[src/rtl/alarm_set_compare_if.sv]
// Mode/button/time inputs and alarm-state outputs between the mode FSM,
// the time-of-day counter, and the alarm compare stage.
interface alarm_set_compare_if;

    localparam int unsigned HOUR_W = 5;
    localparam int unsigned MIN_W  = 6;
    localparam int unsigned SEC_W  = 6;

    // inputs to the alarm stage
    logic              ALM_HOUR;
    logic              ALM_MIN;
    logic              ALM_ONOFF;
    logic              SW_F2;
    logic              SEC_TICK;
    logic [HOUR_W-1:0] CUR_HOUR;
    logic [MIN_W-1:0]  CUR_MIN;
    logic [SEC_W-1:0]  CUR_SEC;

    // outputs of the alarm stage
    logic [HOUR_W-1:0] ALM_HOUR_VAL;
    logic [MIN_W-1:0]  ALM_MIN_VAL;
    logic              ALM_EN;
    logic              BUZZ;
    logic              SNOOZING;

    // upstream side: mode FSM, button, clock counter; consumes alarm state
    modport master (
        output ALM_HOUR, ALM_MIN, ALM_ONOFF, SW_F2, SEC_TICK,
        output CUR_HOUR, CUR_MIN, CUR_SEC,
        input  ALM_HOUR_VAL, ALM_MIN_VAL, ALM_EN, BUZZ, SNOOZING
    );

    // alarm stage side
    modport slave (
        input  ALM_HOUR, ALM_MIN, ALM_ONOFF, SW_F2, SEC_TICK,
        input  CUR_HOUR, CUR_MIN, CUR_SEC,
        output ALM_HOUR_VAL, ALM_MIN_VAL, ALM_EN, BUZZ, SNOOZING
    );

endinterface

[src/rtl/alarm_set_compare.sv]
// Alarm set/compare stage: holds the alarm time and enable, adjusts them
// from the SW_F2 button in the active set mode, compares against the running
// clock on each second tick, and sequences the buzzer through ring/snooze.
module alarm_set_compare #(
    parameter int unsigned RST_HOUR   = 7,
    parameter int unsigned RST_MIN    = 0,
    parameter int unsigned RING_SEC   = 60,
    parameter int unsigned SNOOZE_SEC = 300,
    parameter int unsigned MAX_SNOOZE = 3
) (
    input logic              CLK,
    input logic              RST,
    alarm_set_compare_if.slave bus
);

    localparam int unsigned HOUR_W = 5;
    localparam int unsigned MIN_W  = 6;
    localparam int unsigned SEC_W  = 6;

    localparam int unsigned HOUR_MAX = 23;
    localparam int unsigned MIN_MAX  = 59;

    // Counter widths; the snooze-count width is floored at 1 so that
    // MAX_SNOOZE=0 still yields a legal vector.
    localparam int unsigned RING_W  = $clog2(RING_SEC + 1);
    localparam int unsigned SNZ_W   = $clog2(SNOOZE_SEC + 1);
    localparam int unsigned NUM_W_R = $clog2(MAX_SNOOZE + 1);
    localparam int unsigned NUM_W   = (NUM_W_R == 0) ? 1 : NUM_W_R;

    localparam logic [HOUR_W-1:0] RST_HOUR_V = HOUR_W'(RST_HOUR);
    localparam logic [MIN_W-1:0]  RST_MIN_V  = MIN_W'(RST_MIN);
    localparam logic [HOUR_W-1:0] HOUR_LAST  = HOUR_W'(HOUR_MAX);
    localparam logic [MIN_W-1:0]  MIN_LAST   = MIN_W'(MIN_MAX);

    // Count value held just before the tick that completes a period.
    localparam logic [RING_W-1:0] RING_LAST = RING_W'(RING_SEC - 1);
    localparam logic [SNZ_W-1:0]  SNZ_LAST  = SNZ_W'(SNOOZE_SEC - 1);
    localparam logic [NUM_W-1:0]  NUM_LIMIT = NUM_W'(MAX_SNOOZE);

    typedef enum logic [1:0] {
        IDLE    = 2'd0,
        RINGING = 2'd1,
        SNOOZE  = 2'd2
    } state_t;

    state_t              state_q;
    logic                sw_f2_q;
    logic [HOUR_W-1:0]   hour_q;
    logic [MIN_W-1:0]    min_q;
    logic                en_q;
    logic [RING_W-1:0]   ring_cnt_q;
    logic [SNZ_W-1:0]    snz_cnt_q;
    logic [NUM_W-1:0]    snz_num_q;
    logic                buzz_q;
    logic                snoozing_q;

    logic                press_c;
    logic                match_c;
    logic [HOUR_W-1:0]   hour_inc_c;
    logic [MIN_W-1:0]    min_inc_c;

    // Rising edge of the debounced button; a held level never repeats.
    assign press_c = bus.SW_F2 & ~sw_f2_q;

    // Trigger on the HH:MM:00 tick, using the register values before any
    // same-cycle adjust lands.
    assign match_c = en_q & bus.SEC_TICK
                   & (bus.CUR_HOUR == hour_q)
                   & (bus.CUR_MIN  == min_q)
                   & (bus.CUR_SEC  == SEC_W'(0));

    // Wrapping increments for the alarm time fields; no minute->hour carry.
    assign hour_inc_c = (hour_q == HOUR_LAST) ? '0 : hour_q + HOUR_W'(1);
    assign min_inc_c  = (min_q  == MIN_LAST)  ? '0 : min_q  + MIN_W'(1);

    // Button history register for edge detection.
    always_ff @(posedge CLK or posedge RST) begin
        if (RST) begin
            sw_f2_q <= 1'b0;
        end else begin
            sw_f2_q <= bus.SW_F2;
        end
    end

    // Alarm time and enable adjust; only honoured while idle, with
    // hour > minute > on/off mode priority.
    always_ff @(posedge CLK or posedge RST) begin
        if (RST) begin
            hour_q <= RST_HOUR_V;
            min_q  <= RST_MIN_V;
            en_q   <= 1'b0;
        end else if (press_c && (state_q == IDLE)) begin
            if (bus.ALM_HOUR) begin
                hour_q <= hour_inc_c;
            end else if (bus.ALM_MIN) begin
                min_q <= min_inc_c;
            end else if (bus.ALM_ONOFF) begin
                en_q <= ~en_q;
            end
        end
    end

    // Ring/snooze sequencer with registered BUZZ and SNOOZING that track
    // the state one-for-one. A press outranks a same-cycle final tick.
    always_ff @(posedge CLK or posedge RST) begin
        if (RST) begin
            state_q    <= IDLE;
            ring_cnt_q <= '0;
            snz_cnt_q  <= '0;
            snz_num_q  <= '0;
            buzz_q     <= 1'b0;
            snoozing_q <= 1'b0;
        end else begin
            case (state_q)
                IDLE: begin
                    if (match_c) begin
                        state_q    <= RINGING;
                        ring_cnt_q <= '0;
                        snz_num_q  <= '0;
                        buzz_q     <= 1'b1;
                        snoozing_q <= 1'b0;
                    end
                end

                RINGING: begin
                    if (press_c) begin
                        if (snz_num_q < NUM_LIMIT) begin
                            state_q    <= SNOOZE;
                            snz_num_q  <= snz_num_q + NUM_W'(1);
                            snz_cnt_q  <= '0;
                            buzz_q     <= 1'b0;
                            snoozing_q <= 1'b1;
                        end else begin
                            state_q    <= IDLE;
                            buzz_q     <= 1'b0;
                            snoozing_q <= 1'b0;
                        end
                    end else if (bus.SEC_TICK) begin
                        if (ring_cnt_q == RING_LAST) begin
                            state_q    <= IDLE;
                            buzz_q     <= 1'b0;
                            snoozing_q <= 1'b0;
                        end else begin
                            ring_cnt_q <= ring_cnt_q + RING_W'(1);
                        end
                    end
                end

                SNOOZE: begin
                    if (press_c) begin
                        state_q    <= IDLE;
                        buzz_q     <= 1'b0;
                        snoozing_q <= 1'b0;
                    end else if (bus.SEC_TICK) begin
                        if (snz_cnt_q == SNZ_LAST) begin
                            state_q    <= RINGING;
                            ring_cnt_q <= '0;
                            buzz_q     <= 1'b1;
                            snoozing_q <= 1'b0;
                        end else begin
                            snz_cnt_q <= snz_cnt_q + SNZ_W'(1);
                        end
                    end
                end

                default: begin
                    state_q    <= IDLE;
                    buzz_q     <= 1'b0;
                    snoozing_q <= 1'b0;
                end
            endcase
        end
    end

    // Output drive from the registers above.
    assign bus.ALM_HOUR_VAL = hour_q;
    assign bus.ALM_MIN_VAL  = min_q;
    assign bus.ALM_EN       = en_q;
    assign bus.BUZZ         = buzz_q;
    assign bus.SNOOZING     = snoozing_q;

endmodule

[src/flat_wrapper.sv]
// flat-port wrapper written by rule: the top's interface ports become plain ports
module alarm_set_compare_flat 
#(
    parameter int unsigned RST_HOUR   = 7,
    parameter int unsigned RST_MIN    = 0,
    parameter int unsigned RING_SEC   = 60,
    parameter int unsigned SNOOZE_SEC = 300,
    parameter int unsigned MAX_SNOOZE = 3
)
  (CLK, RST, bus_ALM_HOUR, bus_ALM_MIN, bus_ALM_ONOFF, bus_SW_F2, bus_SEC_TICK, bus_CUR_HOUR, bus_CUR_MIN, bus_CUR_SEC, bus_ALM_HOUR_VAL, bus_ALM_MIN_VAL, bus_ALM_EN, bus_BUZZ, bus_SNOOZING);
  alarm_set_compare_if bus_i ();
  input logic CLK;
  input logic RST;
  input wire logic [$bits(bus_i.ALM_HOUR)-1:0] bus_ALM_HOUR;
  input wire logic [$bits(bus_i.ALM_MIN)-1:0] bus_ALM_MIN;
  input wire logic [$bits(bus_i.ALM_ONOFF)-1:0] bus_ALM_ONOFF;
  input wire logic [$bits(bus_i.SW_F2)-1:0] bus_SW_F2;
  input wire logic [$bits(bus_i.SEC_TICK)-1:0] bus_SEC_TICK;
  input wire logic [$bits(bus_i.CUR_HOUR)-1:0] bus_CUR_HOUR;
  input wire logic [$bits(bus_i.CUR_MIN)-1:0] bus_CUR_MIN;
  input wire logic [$bits(bus_i.CUR_SEC)-1:0] bus_CUR_SEC;
  output wire logic [$bits(bus_i.ALM_HOUR_VAL)-1:0] bus_ALM_HOUR_VAL;
  output wire logic [$bits(bus_i.ALM_MIN_VAL)-1:0] bus_ALM_MIN_VAL;
  output wire logic [$bits(bus_i.ALM_EN)-1:0] bus_ALM_EN;
  output wire logic [$bits(bus_i.BUZZ)-1:0] bus_BUZZ;
  output wire logic [$bits(bus_i.SNOOZING)-1:0] bus_SNOOZING;
  assign bus_i.ALM_HOUR = bus_ALM_HOUR;
  assign bus_i.ALM_MIN = bus_ALM_MIN;
  assign bus_i.ALM_ONOFF = bus_ALM_ONOFF;
  assign bus_i.SW_F2 = bus_SW_F2;
  assign bus_i.SEC_TICK = bus_SEC_TICK;
  assign bus_i.CUR_HOUR = bus_CUR_HOUR;
  assign bus_i.CUR_MIN = bus_CUR_MIN;
  assign bus_i.CUR_SEC = bus_CUR_SEC;
  assign bus_ALM_HOUR_VAL = bus_i.ALM_HOUR_VAL;
  assign bus_ALM_MIN_VAL = bus_i.ALM_MIN_VAL;
  assign bus_ALM_EN = bus_i.ALM_EN;
  assign bus_BUZZ = bus_i.BUZZ;
  assign bus_SNOOZING = bus_i.SNOOZING;
  alarm_set_compare #(.RST_HOUR(RST_HOUR), .RST_MIN(RST_MIN), .RING_SEC(RING_SEC), .SNOOZE_SEC(SNOOZE_SEC), .MAX_SNOOZE(MAX_SNOOZE)) u_core (.CLK(CLK), .RST(RST), .bus(bus_i));
endmodule
[config.mk]
export PLATFORM = ihp-sg13g2
export DESIGN_NAME = alarm_set_compare_flat
export DESIGN_NICKNAME = d
export VERILOG_FILES = /design/src/rtl/alarm_set_compare_if.sv /design/src/rtl/alarm_set_compare.sv /design/src/flat_wrapper.sv
export SDC_FILE = /design/constraint.sdc
export NUM_CORES = 1
export LEC_CHECK = 0
export BUFFER_PORTS_ARGS = -buffer_cell sg13g2_buf_1
export CORE_UTILIZATION = 30
export CTS_BUF_LIST = sg13g2_buf_16
export DETAILED_ROUTE_END_ITERATION = 8
export PLACE_DENSITY_LB_ADDON = 0.3
export SYNTH_ARGS = -nofsm -noshare
export SYNTH_HDL_FRONTEND = slang
export SYNTH_SLANG_ARGS = --single-unit
[constraint.sdc]
create_clock -name CLK -period 1.4 [get_ports CLK]
set_clock_uncertainty 0.1 [all_clocks]
set_input_delay 0.35 -clock CLK [delete_from_list [all_inputs] [get_ports CLK]]
set_output_delay 0.35 -clock CLK [all_outputs]
set_load 0.02 [all_outputs]
[ihp-sg13g2_excerpts/config.mk]
# Excerpt of ihp-sg13g2/config.mk
# A value set with ?= is a default, which the design's own settings replace.
export DONT_USE_CELLS += \
sg13g2_lgcp_1 \
sg13g2_sighold \
sg13g2_slgcp_1 \
sg13g2_dfrbp_2
export CORE_MARGIN ?= 17.5
export PLACE_DENSITY ?= 0.65
export MIN_ROUTING_LAYER    ?= Metal2
export MAX_ROUTING_LAYER    ?= Metal5
[ihp-sg13g2_excerpts/tech.lef]
# Excerpt of ihp-sg13g2/lef/sg13g2_tech.lef
LAYER Metal1
  TYPE ROUTING ;
  DIRECTION HORIZONTAL ;
  PITCH 0.42 ;
  WIDTH 0.16 ;
END Metal1
LAYER Metal2
  TYPE ROUTING ;
  DIRECTION VERTICAL ;
  PITCH 0.48 ;
  WIDTH 0.20 ;
END Metal2
LAYER Metal3
  TYPE ROUTING ;
  DIRECTION HORIZONTAL ;
  PITCH 0.42 ;
  WIDTH 0.20 ;
END Metal3
LAYER Metal4
  TYPE ROUTING ;
  DIRECTION VERTICAL ;
  PITCH 0.48 ;
  WIDTH 0.20 ;
END Metal4
LAYER Metal5
  TYPE ROUTING ;
  DIRECTION HORIZONTAL ;
  PITCH 0.42 ;
  WIDTH 0.20 ;
END Metal5
# Excerpt of ihp-sg13g2/lef/sg13g2_stdcell.lef
SITE CoreSite
  CLASS CORE ;
  SIZE 0.48 BY 3.78 ;
END CoreSite
[ihp-sg13g2_excerpts/setRC.tcl]
# Excerpt of ihp-sg13g2/setRC.tcl
# kohm/um and pF/um, for estimates until the routed wires are extracted.
set_layer_rc -layer Metal2 -resistance 2.53519E-03 -capacitance 1.69121E-04
set_layer_rc -layer Metal3 -resistance 1.54329E-03 -capacitance 1.82832E-04
set_layer_rc -layer Metal4 -resistance 6.31424E-04 -capacitance 1.66454E-04
set_layer_rc -layer Metal5 -resistance 6.84051E-04 -capacitance 8.57431E-05
set_wire_rc -signal -resistance 2.07259E-03 -capacitance 1.73072E-04
set_wire_rc -clock -resistance 2.48603E-03 -capacitance 1.44812E-04
[ihp-sg13g2_excerpts/cells.lib]
/* An excerpt, not the whole library; the values are those that the flow read. Cells: for some kinds
   of gate, the type with the most instances after synthesis (run 1). Some cells of the worst setup
   path after layout (run 1) are included. Some of that path's arcs have their delay table, with
   only the index points near the path's slews and loads. Of an arc's conditions, only those that
   set its delay on the path are kept. Further tables are examples, with their first few index
   points only. Everything else is left out. */
/* ihp-sg13g2/lib/sg13g2_stdcell_typ_1p20V_25C.lib */
library (sg13g2_stdcell_typ_1p20V_25C) {
  delay_model : table_lookup;
  capacitive_load_unit (1,pf);
  leakage_power_unit : "1pW";
  time_unit : "1ns";
  voltage_unit : "1V";
  input_threshold_pct_fall : 50;
  input_threshold_pct_rise : 50;
  nom_temperature : 25;
  nom_voltage : 1.2;
  output_threshold_pct_fall : 50;
  output_threshold_pct_rise : 50;
  slew_lower_threshold_pct_fall : 20;
  slew_lower_threshold_pct_rise : 20;
  slew_upper_threshold_pct_fall : 80;
  slew_upper_threshold_pct_rise : 80;
  operating_conditions (sg13g2_stdcell_typ_1p20V_25C) {
    process : 1;
    temperature : 25;
    voltage : 1.2;
  }
  lu_table_template (TIMING_DELAY_7x7ds1) {
    variable_1 : input_net_transition;
    variable_2 : total_output_net_capacitance;
  }
  power_lut_template (passive_POWER_7x1ds1) {
    variable_1 : input_transition_time;
  }
  cell (sg13g2_a22oi_1) {
    area : 10.8486;
    pin (Y) {
      direction : "output";
      function : "!((A1*A2)+(B1*B2))";
      max_capacitance : 0.3;
      timing () {
        related_pin : "A1";
        timing_sense : negative_unate;
        timing_type : combinational;
        when : "(A2 * B1)";
        cell_fall (TIMING_DELAY_7x7ds1) {
          index_1 ("0.0966, 0.174");
          index_2 ("0.001, 0.0234, 0.039");
          values ( \
            "0.0760862, 0.181709, 0.246306", \
            "0.0964667, 0.219119, 0.286968" \
          );
        }
      }
    }
    pin (A1) {
      direction : "input";
      capacitance : 0.00310361;
      rise_capacitance : 0.00308057;
      fall_capacitance : 0.00312665;
    }
    pin (A2) {
      direction : "input";
      capacitance : 0.00309569;
      rise_capacitance : 0.00314706;
      fall_capacitance : 0.00304433;
    }
    pin (B1) {
      direction : "input";
      capacitance : 0.00303787;
      rise_capacitance : 0.00317505;
      fall_capacitance : 0.0029007;
    }
    pin (B2) {
      direction : "input";
      capacitance : 0.00301539;
      rise_capacitance : 0.00307879;
      fall_capacitance : 0.002952;
    }
  }
  cell (sg13g2_buf_1) {
    area : 7.2576;
    pin (X) {
      direction : "output";
      function : "A";
      max_capacitance : 0.3;
      timing () {
        related_pin : "A";
        timing_sense : positive_unate;
        timing_type : combinational;
        cell_fall (TIMING_DELAY_7x7ds1) {
          index_1 ("0.0186, 0.0966");
          index_2 ("0.001, 0.0234");
          values ( \
            "0.0526983, 0.107891", \
            "0.0854813, 0.142136" \
          );
        }
      }
    }
    pin (A) {
      direction : "input";
      capacitance : 0.00226339;
      rise_capacitance : 0.00229273;
      fall_capacitance : 0.00223405;
    }
  }
  cell (sg13g2_buf_2) {
    area : 9.072;
    pin (X) {
      direction : "output";
      function : "A";
      max_capacitance : 0.6;
      timing () {
        related_pin : "A";
        timing_sense : positive_unate;
        timing_type : combinational;
        cell_rise (TIMING_DELAY_7x7ds1) {
          index_1 ("0.0966, 0.174, 0.3294");
          index_2 ("0.001, 0.0468");
          values ( \
            "0.0935084, 0.164723", \
            "0.117733, 0.190429", \
            "0.152792, 0.229717" \
          );
        }
      }
    }
    pin (A) {
      direction : "input";
      capacitance : 0.00261926;
      rise_capacitance : 0.002663;
      fall_capacitance : 0.00257552;
    }
  }
  cell (sg13g2_dfrbpq_1) {
    area : 48.9888;
    cell_leakage_power : 510.516;
    pin (Q) {
      direction : "output";
      function : "IQ";
      max_capacitance : 0.3;
    }
    pin (CLK) {
      direction : "input";
      capacitance : 0.00276968;
      rise_capacitance : 0.00296935;
      fall_capacitance : 0.00253673;
      internal_power () {
        rise_power (passive_POWER_7x1ds1) {
          index_1 ("0.0186, 0.0966");
          values ( \
            "0.0110468, 0.0106605" \
          );
        }
      }
    }
    pin (D) {
      direction : "input";
      capacitance : 0.00141962;
      rise_capacitance : 0.00140953;
      fall_capacitance : 0.00142972;
    }
    pin (RESET_B) {
      direction : "input";
      capacitance : 0.00508666;
      rise_capacitance : 0.00509659;
      fall_capacitance : 0.00507838;
    }
    ff (IQ,IQN) {
      clear : "RESET_B'";
      clocked_on : "CLK";
      next_state : "D";
    }
  }
  cell (sg13g2_nand3_1) {
    area : 9.072;
    cell_leakage_power : 87.1848;
    pin (Y) {
      direction : "output";
      function : "!(A*B*C)";
      max_capacitance : 0.3;
      timing () {
        related_pin : "C";
        timing_sense : negative_unate;
        timing_type : combinational;
        cell_rise (TIMING_DELAY_7x7ds1) {
          index_1 ("0.0966, 0.174");
          index_2 ("0.0234, 0.039");
          values ( \
            "0.139592, 0.184045", \
            "0.175198, 0.224006" \
          );
        }
      }
    }
    pin (A) {
      direction : "input";
      capacitance : 0.00287977;
      rise_capacitance : 0.00291574;
      fall_capacitance : 0.0028438;
    }
    pin (B) {
      direction : "input";
      capacitance : 0.00300949;
      rise_capacitance : 0.00311491;
      fall_capacitance : 0.00290407;
    }
    pin (C) {
      direction : "input";
      capacitance : 0.00297917;
      rise_capacitance : 0.00310025;
      fall_capacitance : 0.00285809;
    }
  }
  cell (sg13g2_nand4_1) {
    area : 10.8864;
    pin (Y) {
      direction : "output";
      function : "!(A*B*C*D)";
      max_capacitance : 0.3;
      timing () {
        related_pin : "C";
        timing_sense : negative_unate;
        timing_type : combinational;
        cell_fall (TIMING_DELAY_7x7ds1) {
          index_1 ("0.0186, 0.0966");
          index_2 ("0.001, 0.0234");
          values ( \
            "0.0791897, 0.257114", \
            "0.10484, 0.287102" \
          );
        }
      }
    }
    pin (A) {
      direction : "input";
      capacitance : 0.00287103;
      rise_capacitance : 0.00290247;
      fall_capacitance : 0.00283958;
    }
    pin (B) {
      direction : "input";
      capacitance : 0.00301034;
      rise_capacitance : 0.00310698;
      fall_capacitance : 0.00291369;
    }
    pin (C) {
      direction : "input";
      capacitance : 0.00302907;
      rise_capacitance : 0.00313842;
      fall_capacitance : 0.00291972;
    }
    pin (D) {
      direction : "input";
      capacitance : 0.00299934;
      rise_capacitance : 0.00312127;
      fall_capacitance : 0.00287742;
    }
  }
  cell (sg13g2_nor2_1) {
    area : 7.2576;
    cell_leakage_power : 82.9235;
    pin (Y) {
      direction : "output";
      function : "!(A+B)";
      max_capacitance : 0.3;
    }
    pin (A) {
      direction : "input";
      capacitance : 0.00304068;
      rise_capacitance : 0.00301218;
      fall_capacitance : 0.00306918;
    }
    pin (B) {
      direction : "input";
      capacitance : 0.00291906;
      rise_capacitance : 0.00299277;
      fall_capacitance : 0.00284534;
    }
  }
  cell (sg13g2_nor4_1) {
    area : 10.8864;
    pin (Y) {
      direction : "output";
      function : "!(A+B+C+D)";
      max_capacitance : 0.3;
      timing () {
        related_pin : "B";
        timing_sense : negative_unate;
        timing_type : combinational;
        cell_rise (TIMING_DELAY_7x7ds1) {
          index_1 ("0.0186, 0.0966");
          index_2 ("0.001, 0.0234");
          values ( \
            "0.110973, 0.377816", \
            "0.136035, 0.404107" \
          );
        }
      }
    }
    pin (A) {
      direction : "input";
      capacitance : 0.00298675;
      rise_capacitance : 0.0029524;
      fall_capacitance : 0.00302109;
    }
    pin (B) {
      direction : "input";
      capacitance : 0.003003;
      rise_capacitance : 0.00299387;
      fall_capacitance : 0.00301212;
    }
    pin (C) {
      direction : "input";
      capacitance : 0.00297233;
      rise_capacitance : 0.00298617;
      fall_capacitance : 0.00295848;
    }
    pin (D) {
      direction : "input";
      capacitance : 0.00283259;
      rise_capacitance : 0.00292446;
      fall_capacitance : 0.00274073;
    }
  }
  cell (sg13g2_or2_1) {
    area : 9.072;
    pin (X) {
      direction : "output";
      function : "(A+B)";
      max_capacitance : 0.3;
      timing () {
        related_pin : "A";
        timing_sense : positive_unate;
        timing_type : combinational;
        cell_fall (TIMING_DELAY_7x7ds1) {
          index_1 ("0.0186, 0.0966");
          index_2 ("0.001, 0.0234, 0.039");
          values ( \
            "0.0927283, 0.157376, 0.193404", \
            "0.122088, 0.187558, 0.223618" \
          );
        }
      }
    }
    pin (A) {
      direction : "input";
      capacitance : 0.00246875;
      rise_capacitance : 0.0024593;
      fall_capacitance : 0.00247819;
    }
    pin (B) {
      direction : "input";
      capacitance : 0.00229712;
      rise_capacitance : 0.00234896;
      fall_capacitance : 0.00224527;
    }
  }
  cell (sg13g2_xnor2_1) {
    area : 14.5152;
    cell_leakage_power : 194.767;
    pin (Y) {
      direction : "output";
      function : "!(A^B)";
      max_capacitance : 0.3;
    }
    pin (A) {
      direction : "input";
      capacitance : 0.00562179;
      rise_capacitance : 0.00565498;
      fall_capacitance : 0.0055886;
    }
    pin (B) {
      direction : "input";
      capacitance : 0.00508831;
      rise_capacitance : 0.00510961;
      fall_capacitance : 0.00506701;
    }
  }
}
After elaboration in Yosys (flattened, before gate mapping)
Index checks and enable logic that the tools add are counted. W data, S select, Z words.

Bits in registers: 34. Bits of input ports: 24. Logic and storage cells: 104.

Add/sub/neg operators: 5. $lt $le $gt $ge: 1. Eq/ne operators: 22. Multiplexer cells: 44. Bitwise operators: 9. Reductions and logical operators: 13.

Operators by type and width (number): $mux W6 (8); $mux W9 (5); $mux W2 (11); $pmux W6 S3 (1); $pmux W9 S2 (1); $mux W1 (13); $add A6 B1 Y6 const B (2); $eq A6 B6 Y1 const B (2); $ne A2 B2 Y1 const B (6); $add A9 B1 Y9 const B (1); $eq A9 B9 Y1 const B (1); $ne A2 B1 Y1 const B (4); $reduce_and A4 Y1 (2); $reduce_and A8 Y1 (1); $eq A6 B6 Y1 (1); $logic_not A6 Y1 (1); $ne A3 B1 Y1 const B (2); $ne A3 B2 Y1 const B (2); $pmux W1 S3 (2); $pmux W2 S3 (1); $reduce_and A6 Y1 (1); $add A5 B1 Y5 const B (1); $and A1 B1 Y1 (5); $eq A5 B5 Y1 (1); 15 further kinds (19).

Logic depth before layout (Yosys ltp)
Gate-level depths: netlist (run 1).

Word-level depth: 6. Depth in mapped cells: 6.

Worst setup path after synthesis (run 1)
No wires, ideal clock.

Path kind: input -> register. Start: in bus_SW_F2. End: reg u_core.min_q[5] (netlist: u_core.bus.ALM_MIN_VAL[5]). Arrival: 1.037 ns. Path slack: 0.140 ns. Cell stages on the path: 6. Cells stage by stage: nand2b_2 > nor3_2 > nand4_1 > buf_2 > nor2_1 > mux2_1.

Word-level cells in the longest chain between the ends: 3.

RTL lines: from (decl) (line flat_wrapper.sv:17) `input wire logic [$bits(bus_i.SW_F2)-1:0] bus_SW_F2;`; $and A1 B1 Y1 (line alarm_set_compare.sv:63) `assign press_c = bus.SW_F2 & ~sw_f2_q;`; $logic_and A1 B1 Y1 (line alarm_set_compare.sv:92) `end else if (press_c && (state_q == IDLE)) begin`; $reduce_and A3 Y1 (no source line); to (signal assigned) (line alarm_set_compare.sv:96) `min_q <= min_inc_c;`; to (decl) (line alarm_set_compare.sv:49) `logic [MIN_W-1:0] min_q;`.

Every way passes these cells. A chain may end at the register's enable or synchronous reset.

Final worst setup path (run 1)
Start: in bus_CUR_SEC[5]. End: reg u_core.ring_cnt_q[2].

Word-level cells in the longest chain between the ends: 4.

RTL lines: from (decl) (line flat_wrapper.sv:21) `input wire logic [$bits(bus_i.CUR_SEC)-1:0] bus_CUR_SEC;`; $logic_not A6 Y1 (line alarm_set_compare.sv:70) `& (bus.CUR_SEC == SEC_W'(0));`; $and A1 B1 Y1 (line alarm_set_compare.sv:70); $ne A2 B1 Y1 (no source line); $reduce_and A8 Y1 (no source line); to (signal assigned) (line alarm_set_compare.sv:144) `ring_cnt_q <= ring_cnt_q + RING_W'(1);`; to (decl) (line alarm_set_compare.sv:51) `logic [RING_W-1:0] ring_cnt_q;`.

Every way passes these cells.

The excerpt's cells in the synthesized netlist (run 1)
Cells by type: dfrbpq_1 (number 32, area of all instances 1567.6 µm²); nor2_1 (number 16, area of all instances 116.1 µm²); xnor2_1 (number 14, area of all instances 203.2 µm²); nand3_1 (number 12, area of all instances 108.9 µm²); or2_1 (number 10, area of all instances 90.7 µm²); nor4_1 (number 5, area of all instances 54.4 µm²); nand4_1 (number 3, area of all instances 32.7 µm²); a22oi_1 (number 2, area of all instances 21.7 µm²); buf_2 (number 1, area of all instances 9.1 µm²); buf_1 (number 1, area of all instances 7.3 µm²); types not in the excerpt (20) (number 94, area of all instances 981.6 µm²); total (number 190, area of all instances 3193.3 µm²).

Slew, load and delay along the final worst setup path (run 1)
With extracted wires. A load is pins plus wire; the timer also models wire resistance, so a delay can differ from the table's value at that load.

Path kind: input -> register. Arrival at the input port: 0.3500 ns.

Arcs: buf_1 (arc A to X, transitions fall to fall, input wire delay 0.0000 ns, input transition 0.0001 ns, fanout 1, output load 0.0040 pF, cell delay 0.0522 ns, arrival at the output 0.4022 ns); or2_1 (arc A to X, transitions fall to fall, input wire delay 0.0000 ns, input transition 0.0216 ns, fanout 1, output load 0.0035 pF, cell delay 0.1012 ns, arrival at the output 0.5034 ns); nor4_1 (arc B to Y, transitions fall to rise, input wire delay 0.0000 ns, input transition 0.0289 ns, fanout 1, output load 0.0037 pF, cell delay 0.1467 ns, arrival at the output 0.6501 ns); buf_2 (arc A to X, transitions rise to rise, input wire delay 0.0000 ns, input transition 0.1247 ns, fanout 1, output load 0.0061 pF, cell delay 0.1103 ns, arrival at the output 0.7605 ns); nand4_1 (arc C to Y, transitions rise to fall, input wire delay 0.0001 ns, input transition 0.0291 ns, fanout 2, output load 0.0102 pF, cell delay 0.1559 ns, arrival at the output 0.9165 ns); nand3_1 (arc C to Y, transitions fall to rise, input wire delay 0.0002 ns, input transition 0.1511 ns, fanout 6, output load 0.0324 pF, cell delay 0.1918 ns, arrival at the output 1.1085 ns); a22oi_1 (arc A1 to Y, transitions rise to fall, input wire delay 0.0001 ns, input transition 0.1614 ns, fanout 1, output load 0.0021 pF, cell delay 0.0992 ns, arrival at the output 1.2078 ns).

Arrival: 1.2078 ns. Required time: 1.3290 ns. Path slack: 0.1212 ns.

==> key figures, run 1 <==
Die
  – Number of primary I/O pins: 38
  – Tap cell count: 0
  – Die width: 138.2 um
  – Die outline area: 19090 sq um
  – # rows: 26
  – Starting density of the core: 31.63%
  – Floorplan die height: 138.2 um
  – Placeable Area: 10100 sq um

Final layout
  – Fraction of layout instances using a drive strength above 1: 7.813%
  – Area growth from synthesis to layout: 25.51%
  – Share of the core filled with cells in the final layout: 39.70%
  – Total inserted antenna cells: 0
  – Most common library cell in the layout ignoring fill and taps: sg13g2_buf_1
  – Filler Cell Count: 633
  – Commonest non-fill, non-tap cells in the layout: sg13g2_buf_1 (57), sg13g2_dfrbpq_1 (32), sg13g2_nor2_1 (16), sg13g2_xnor2_1 (14)
  – Number of nets at the end of the flow: 282

Logic synthesis
  – Synth area leaders: sg13g2_dfrbpq_1 (49%), sg13g2_xnor2_1 (6.4%), sg13g2_xor2_1 (4.1%)
  – Library cell with the largest summed area after synthesis: sg13g2_dfrbpq_1
  – Syn Std Cell Area: 3193 sq um
  – Portion of synthesized cell area occupied by the leading cell type: 49.09%
  – Synthesis warning total: 1
  – Gate Count Post-Synth: 190
  – Largest family of logic cells by synthesized area: simple AND/OR/NAND/NOR gates
  – Fraction of the yosys area taken by sequential cells: 49.09%
  – Number of unique standard cell types used by synthesis: 30
  – Area fraction in compound gates after synthesis: 7.100%
  – Synthesized area per cell: 16.81 sq um
  – Mux share of post-synthesis cell area: 2.273%
  – Synth Net Count: 214
  – Simple-gate share of the synthesized area: 27.78%
  – Register bit total from synthesis: 32
  – Xor and xnor area share after synthesis: 10.45%

Flow run
  – Maxcap violations: 0

Timing
  – Worst-margin pin slew: 279.6 ps
  – Final TNS setup: 0 ps
  – Max_slew headroom: 88.85%
  – Post-route minimum period: 1279 ps
  – Number of max-fanout violations in the final report: 0
  – Max Clock Freq: 782.0 MHz
  – Setup violation total in the final timing report: 0
  – Final Worst Setup Slack: 121.3 ps
  – Slew Viols, Final: 0
  – Final Hold Fails: 0
  – Unrepaired setup endpoints after global routing: false
  – Final critical-path share of the clock period: 91.34%

Routing
  – Routed vias: 1416
  – Via density per instance: 5.531
  – Count of TritonRoute iterations in the first routing pass: 4
  – First-iteration detailed-routing DRC count: 48
  – Post-route ant nets: 0
  – Wirelength, routed: 5758 um
  – Mean routed wirelength per cell: 22.49 um
  – Number of DRC violations after detailed routing: 0

Worst setup path
  – Highest net fanout along the worst path: 6
  – Data required time at the worst endpoint: 1330 ps
  – Slowest stage delay, CP: 190 ps
  – CP Class: input port to flop
  – Highest-delay cell along the critical path: sg13g2_nand3_1
  – CP cell instances: buf_1 > or2_1 > nor4_1 > buf_2 > nand4_1 > nand3_1 > a22oi_1
  – Worst Path Buf+Inv: 2
  – Worst Setup End Kind: flop
  – Startpoint kind of the worst setup timing path: input port
  – Arrival time reported for the critical path endpoint: 1210 ps
  – Cell class contributing the biggest share of worst-path delay: simple AND/OR/NAND/NOR gates

Power and ir drop
  – Worst supply voltage drop on vdd: 0.004736 V
  – Leakage component of the power: 403.2 nW
  – Power Density: 796.0 nW/um^2
  – Total design power: 0.003190 W

Clock network
  – Setup Buffers After CTS: 0
  – CTS root buffer: sg13g2_buf_16
  – CTS clk-pin slew, worst paths: 20 ps
  – CTS hold repair buffers: 0
  – Largest buffer count on any clock path: 2
  – H-tree depth: 3
  – TritonCTS clock tree: built
  – Clk sinks: 32
  – Total clock buffers created by CTS: 9
  – Post-CTS sizing: 0
  – Source-to-sink clock delay at the later pin of the worst-skew pair: 160 ps

Placed design
  – Total of buffers placed on input and output ports: 37
  – Pre-CTS setup slack: -51.45 ps
  – GPL Wtd Cong: 0.5462
  – HPWL after DPL: 4569 um

Worst hold path
  – Class of the tightest hold or removal check: flop to flop

Global routing
  – Largest net degree at the start of global routing: 9
  – Global route total overflow: 0
  – Via count of the first global-routing pass: 1557
  – Initial antenna violation count: 0
  – Total track usage: 4.516%
  – Wire length of the first global-routing pass: 9424 um

Status
  – Outcome: completed
==> power by group <==
| part | switching (W) | internal, W |
|---|---|---|
| logic | 0.000247 | 0.000193 |
| registers | 0.0000939 | 0.00141 |
| clock network | 0.000317 | 0.000931 |
==> cells in the mapped netlist <==
cell             instances
sg13g2_xor2_1            9
sg13g2_buf_2             1
sg13g2_and2_1            5
sg13g2_nor4_2            2
sg13g2_nand2b_1          6
sg13g2_nand2_1          11
sg13g2_nor3_2            2
sg13g2_a21oi_1          10
sg13g2_nand3_1          12
sg13g2_mux2_1            4
sg13g2_nand2b_2          1
sg13g2_nor2b_1           6
sg13g2_buf_8             1
sg13g2_a22oi_1           2
sg13g2_nor2_1           16
sg13g2_nand3b_1          3
sg13g2_and3_1            2
sg13g2_buf_1             1
sg13g2_nor2b_2           1
sg13g2_xnor2_1          14
sg13g2_nor3_1            3
sg13g2_and3_2            1
sg13g2_dfrbpq_1         32
sg13g2_or2_1            10
sg13g2_o21ai_1          11
sg13g2_nor4_1            5
sg13g2_nand4_1           3
sg13g2_and4_1            3
sg13g2_inv_1            12
sg13g2_a21oi_2           1
==> layout make-up <==
cell class	instances	area (sq um)	area share, %
sequential	32	1568	39.11
multi-input combinational	143	1520	37.94
timing repair buffer	60	446.3	11.14
clock buffer	9	408.2	10.19
inverter	12	65.32	1.630
==> cell families (layout without fill, tap and decap cells) <==
kind of cell           Yosys count  in the layout
multiplexers                     4              4
AND/OR/NAND/NOR                 92             92
XOR/XNOR                        23             23
buffers and inverters           15             81
flip-flops                      32             32
AO/OA/AOI/OAI                   24             24
==> final timing paths <==
kind                       slack [ps]                    to  cells past startpoint         startpoint
max                               120  u_core.ring_cnt_q[2]                      7     bus_CUR_SEC[5]
min                               190     u_core.bus.ALM_EN                      1  u_core.bus.ALM_EN
max reg2reg                       160  u_core.ring_cnt_q[2]                      5  u_core.state_q[1]
min reg2reg                       190     u_core.bus.ALM_EN                      1  u_core.bus.ALM_EN
max in group asynchronous         490   u_core.snz_cnt_q[1]                      3                RST
min in group asynchronous         410   u_core.snz_cnt_q[7]                      2                RST
==> routing by layer <==
layer   wire length, um  GRT usage [%]
Metal2             2996          10.72
Metal3             2735          7.701
Metal4               26              0
Metal5                0              0
==> per-stage QoR <==
stage | hold slack [ps] | instances | instance area, sq um
floorplan | 170.3 | 190 | 3193
global placement | 187.3 | 247 | 3600
detailed placement | 194.4 | 247 | 3600
CTS | 198.2 | 256 | 4008
global route | 214.7 | 256 | 4008
finish | 192.8 | 256 | 4008
==> flip-flops by register name (all words and copies together) (netlist names) <==
name and cells:
u_core.sw_f2_q 1, u_core.bus.ALM_EN 1, u_core.bus.ALM_HOUR_VAL 5, u_core.ring_cnt_q 6, u_core.bus.ALM_MIN_VAL 6, u_core.state_q 2
u_core.snz_cnt_q 9, u_core.snz_num_q 2
Note: power is estimated with default switching activity, not from simulation.
==> inputs of run 2 (changes only) <==
- BUFFER_PORTS_ARGS: -buffer_cell sg13g2_buf_1 -> not set
- DONT_BUFFER_PORTS: not set -> 1
==> run 2 against run 1 <==
Sequential share of layout area is 2.8 points higher. Combinational power fell by 11%. Routed wire length is 3.9% lower. Global-route usage down 0.26 points. Clock power hardly changed. Design area shrank 6.8%. Critical path type is now flop to flop.
==> key figures, run 2 (synthesized netlist as in run 1, its figures left out) <==
Routing
  – Number of DRC violations after detailed routing: 0
  – Routed wire length on Metal4: 31 um
  – Post-route ant nets: 0
  – Routed length on Metal3: 2717 um
  – First-iteration detailed-routing DRC count: 70
  – Sum of routed wire segments on Metal2: 2785 um
  – Mean routed wirelength per cell: 25.15 um
  – Via density per instance: 5.964
  – Count of TritonRoute iterations in the first routing pass: 4
  – Routed vias: 1312
  – Wirelength, routed: 5533 um

Power and ir drop
  – Power Density: 838.1 nW/um^2
  – Worst supply voltage drop on vdd: 0.008423 V
  – Leakage component of the power: 417.8 nW
  – Total design power: 0.003131 W

Clock network
  – TritonCTS clock tree: built
  – CTS hold repair buffers: 0
  – H-tree depth: 3
  – Largest buffer count on any clock path: 2
  – Total clock buffers created by CTS: 9
  – Setup Buffers After CTS: 0
  – CTS root buffer: sg13g2_buf_16
  – Source-to-sink clock delay at the later pin of the worst-skew pair: 160 ps
  – Clk sinks: 32
  – Post-CTS sizing: 0
  – CTS clk-pin slew, worst paths: 20 ps

Final layout
  – Fraction of layout instances using a drive strength above 1: 7.727%
  – Total inserted antenna cells: 0
  – Top register by number of flip-flops: u_core.snz_cnt_q
  – Flip-flop count of the largest register, all copies and words added: 9
  – Most common library cell in the layout ignoring fill and taps: sg13g2_dfrbpq_1
  – Commonest non-fill, non-tap cells in the layout: sg13g2_dfrbpq_1 (32), sg13g2_buf_1 (24), sg13g2_nor2_1 (16), sg13g2_xnor2_1 (14)
  – Share of the core filled with cells in the final layout: 37.01%
  – Filler Cell Count: 643
  – Number of nets at the end of the flow: 246
  – Area growth from synthesis to layout: 16.99%

Timing
  – Final TNS setup: 0 ps
  – Post-route minimum period: 1236 ps
  – Max Clock Freq: 808.8 MHz
  – Final Hold Fails: 0
  – Slew Viols, Final: 0
  – Unrepaired setup endpoints after global routing: false
  – Setup violation total in the final timing report: 0
  – Final critical-path share of the clock period: 88.31%
  – Max_slew headroom: 89.44%
  – Number of max-fanout violations in the final report: 0
  – Worst-margin pin slew: 264.8 ps

Placed design
  – GPL Wtd Cong: 0.5415
  – Total of buffers placed on input and output ports: 0
  – HPWL after DPL: 4365 um

Flow run
  – Maxcap violations: 0

Die
  – Number of primary I/O pins: 38
  – Tap cell count: 0
  – Starting density of the core: 31.63%
  – Die outline area: 19090 sq um
  – Placeable Area: 10100 sq um
  – Die width: 138.2 um
  – Floorplan die height: 138.2 um
  – # rows: 26

Worst setup path
  – CP Class: flop to flop
  – R2R Setup Slk: 160 ps
  – CP cell instances: nand2_1 > nor4_1 > or2_1 > nand3_1 > o21ai_1
  – Worst Setup End Kind: flop
  – Slowest stage delay, CP: 230 ps
  – Arrival time reported for the critical path endpoint: 1160 ps
  – Highest net fanout along the worst path: 6
  – Reg2Reg Capture Point: u_core.ring_cnt_q[0]
  – Data required time at the worst endpoint: 1320 ps
  – Worst-case reg-to-reg path depth: 5
  – Startpoint kind of the worst setup timing path: flop
  – Worst reg2reg path startpoint: u_core.ring_cnt_q[0]
  – Highest-delay cell along the critical path: sg13g2_nand3_1

Status
  – Outcome: completed

Global routing
  – Total track usage: 4.260%
  – Largest net degree at the start of global routing: 9
  – Wire length of the first global-routing pass: 8604 um
  – Global route total overflow: 0
  – Initial antenna violation count: 0
  – Via count of the first global-routing pass: 1332

Worst hold path
  – Class of the tightest hold or removal check: input port to flop
  – Number of instances on the worst hold path: 0
  – Hold Path Sink: u_core.sw_f2_q
  – Min-delay src: bus_SW_F2
==> run 2: layout make-up <==
type                    count  area, sq um  area share (%)
clock buffers               9        408.2           10.93
repair buffers             24        174.2           4.662
multi-input cells         143         1520           40.70
inverters                  12        65.32           1.748
flip-flops and latches     32         1568           41.96
==> run 2: worst max-delay path by stage <==
stage                    startpoint                        end  slack, ps  depth (start not counted)
4_1_cts        u_core.ring_cnt_q[0]       u_core.ring_cnt_q[0]        150                          5
3_3_place_gp              bus_SW_F2  u_core.bus.ALM_MIN_VAL[4]         90                          6
2_1_floorplan             bus_SW_F2  u_core.bus.ALM_MIN_VAL[5]        140                          6
5_1_grt        u_core.ring_cnt_q[0]       u_core.ring_cnt_q[0]         60                          5
6_report       u_core.ring_cnt_q[0]       u_core.ring_cnt_q[0]        160                          5
3_5_place_dp         bus_CUR_SEC[5]       u_core.ring_cnt_q[2]         60                          5
==> run 2: metrics by stage <==
step / setup slack, ps / hold slack [ps] / instances / instance area, sq um
2_1_floorplan: 140.3 / 170.3 / 190 / 3193
3_3_place_gp: 85.47 / 187.1 / 211 / 3328
3_5_place_dp: 57.49 / 185.6 / 211 / 3328
4_1_cts: 147.2 / 112.8 / 220 / 3736
5_1_grt: 64.95 / 107.9 / 220 / 3736
6_report: 163.6 / 121.8 / 220 / 3736
==> run 2: power by group <==
part	switching [W]	internal, W
combinational	0.000235	0.000156
clock	0.000315	0.000930
sequential	0.0000846	0.00141
total	0.000635	0.00250
==> run 2: layer usage <==
metal	vias up	global-route usage (%)	share of wire [%]
Metal1	736	-	-
Metal2	570	10.11	50
Metal3	6	7.263	49
Metal4	0	0	0.56
Metal5	-	0	0
==> run 2: worst max-delay path: cells and delay by family (launching register included) <==
family / cells / cell delay (ps)
AND/OR/NAND/NOR: 4 / 670
AO/OA/AOI/OAI: 1 / 130
flip-flops: 1 / 200
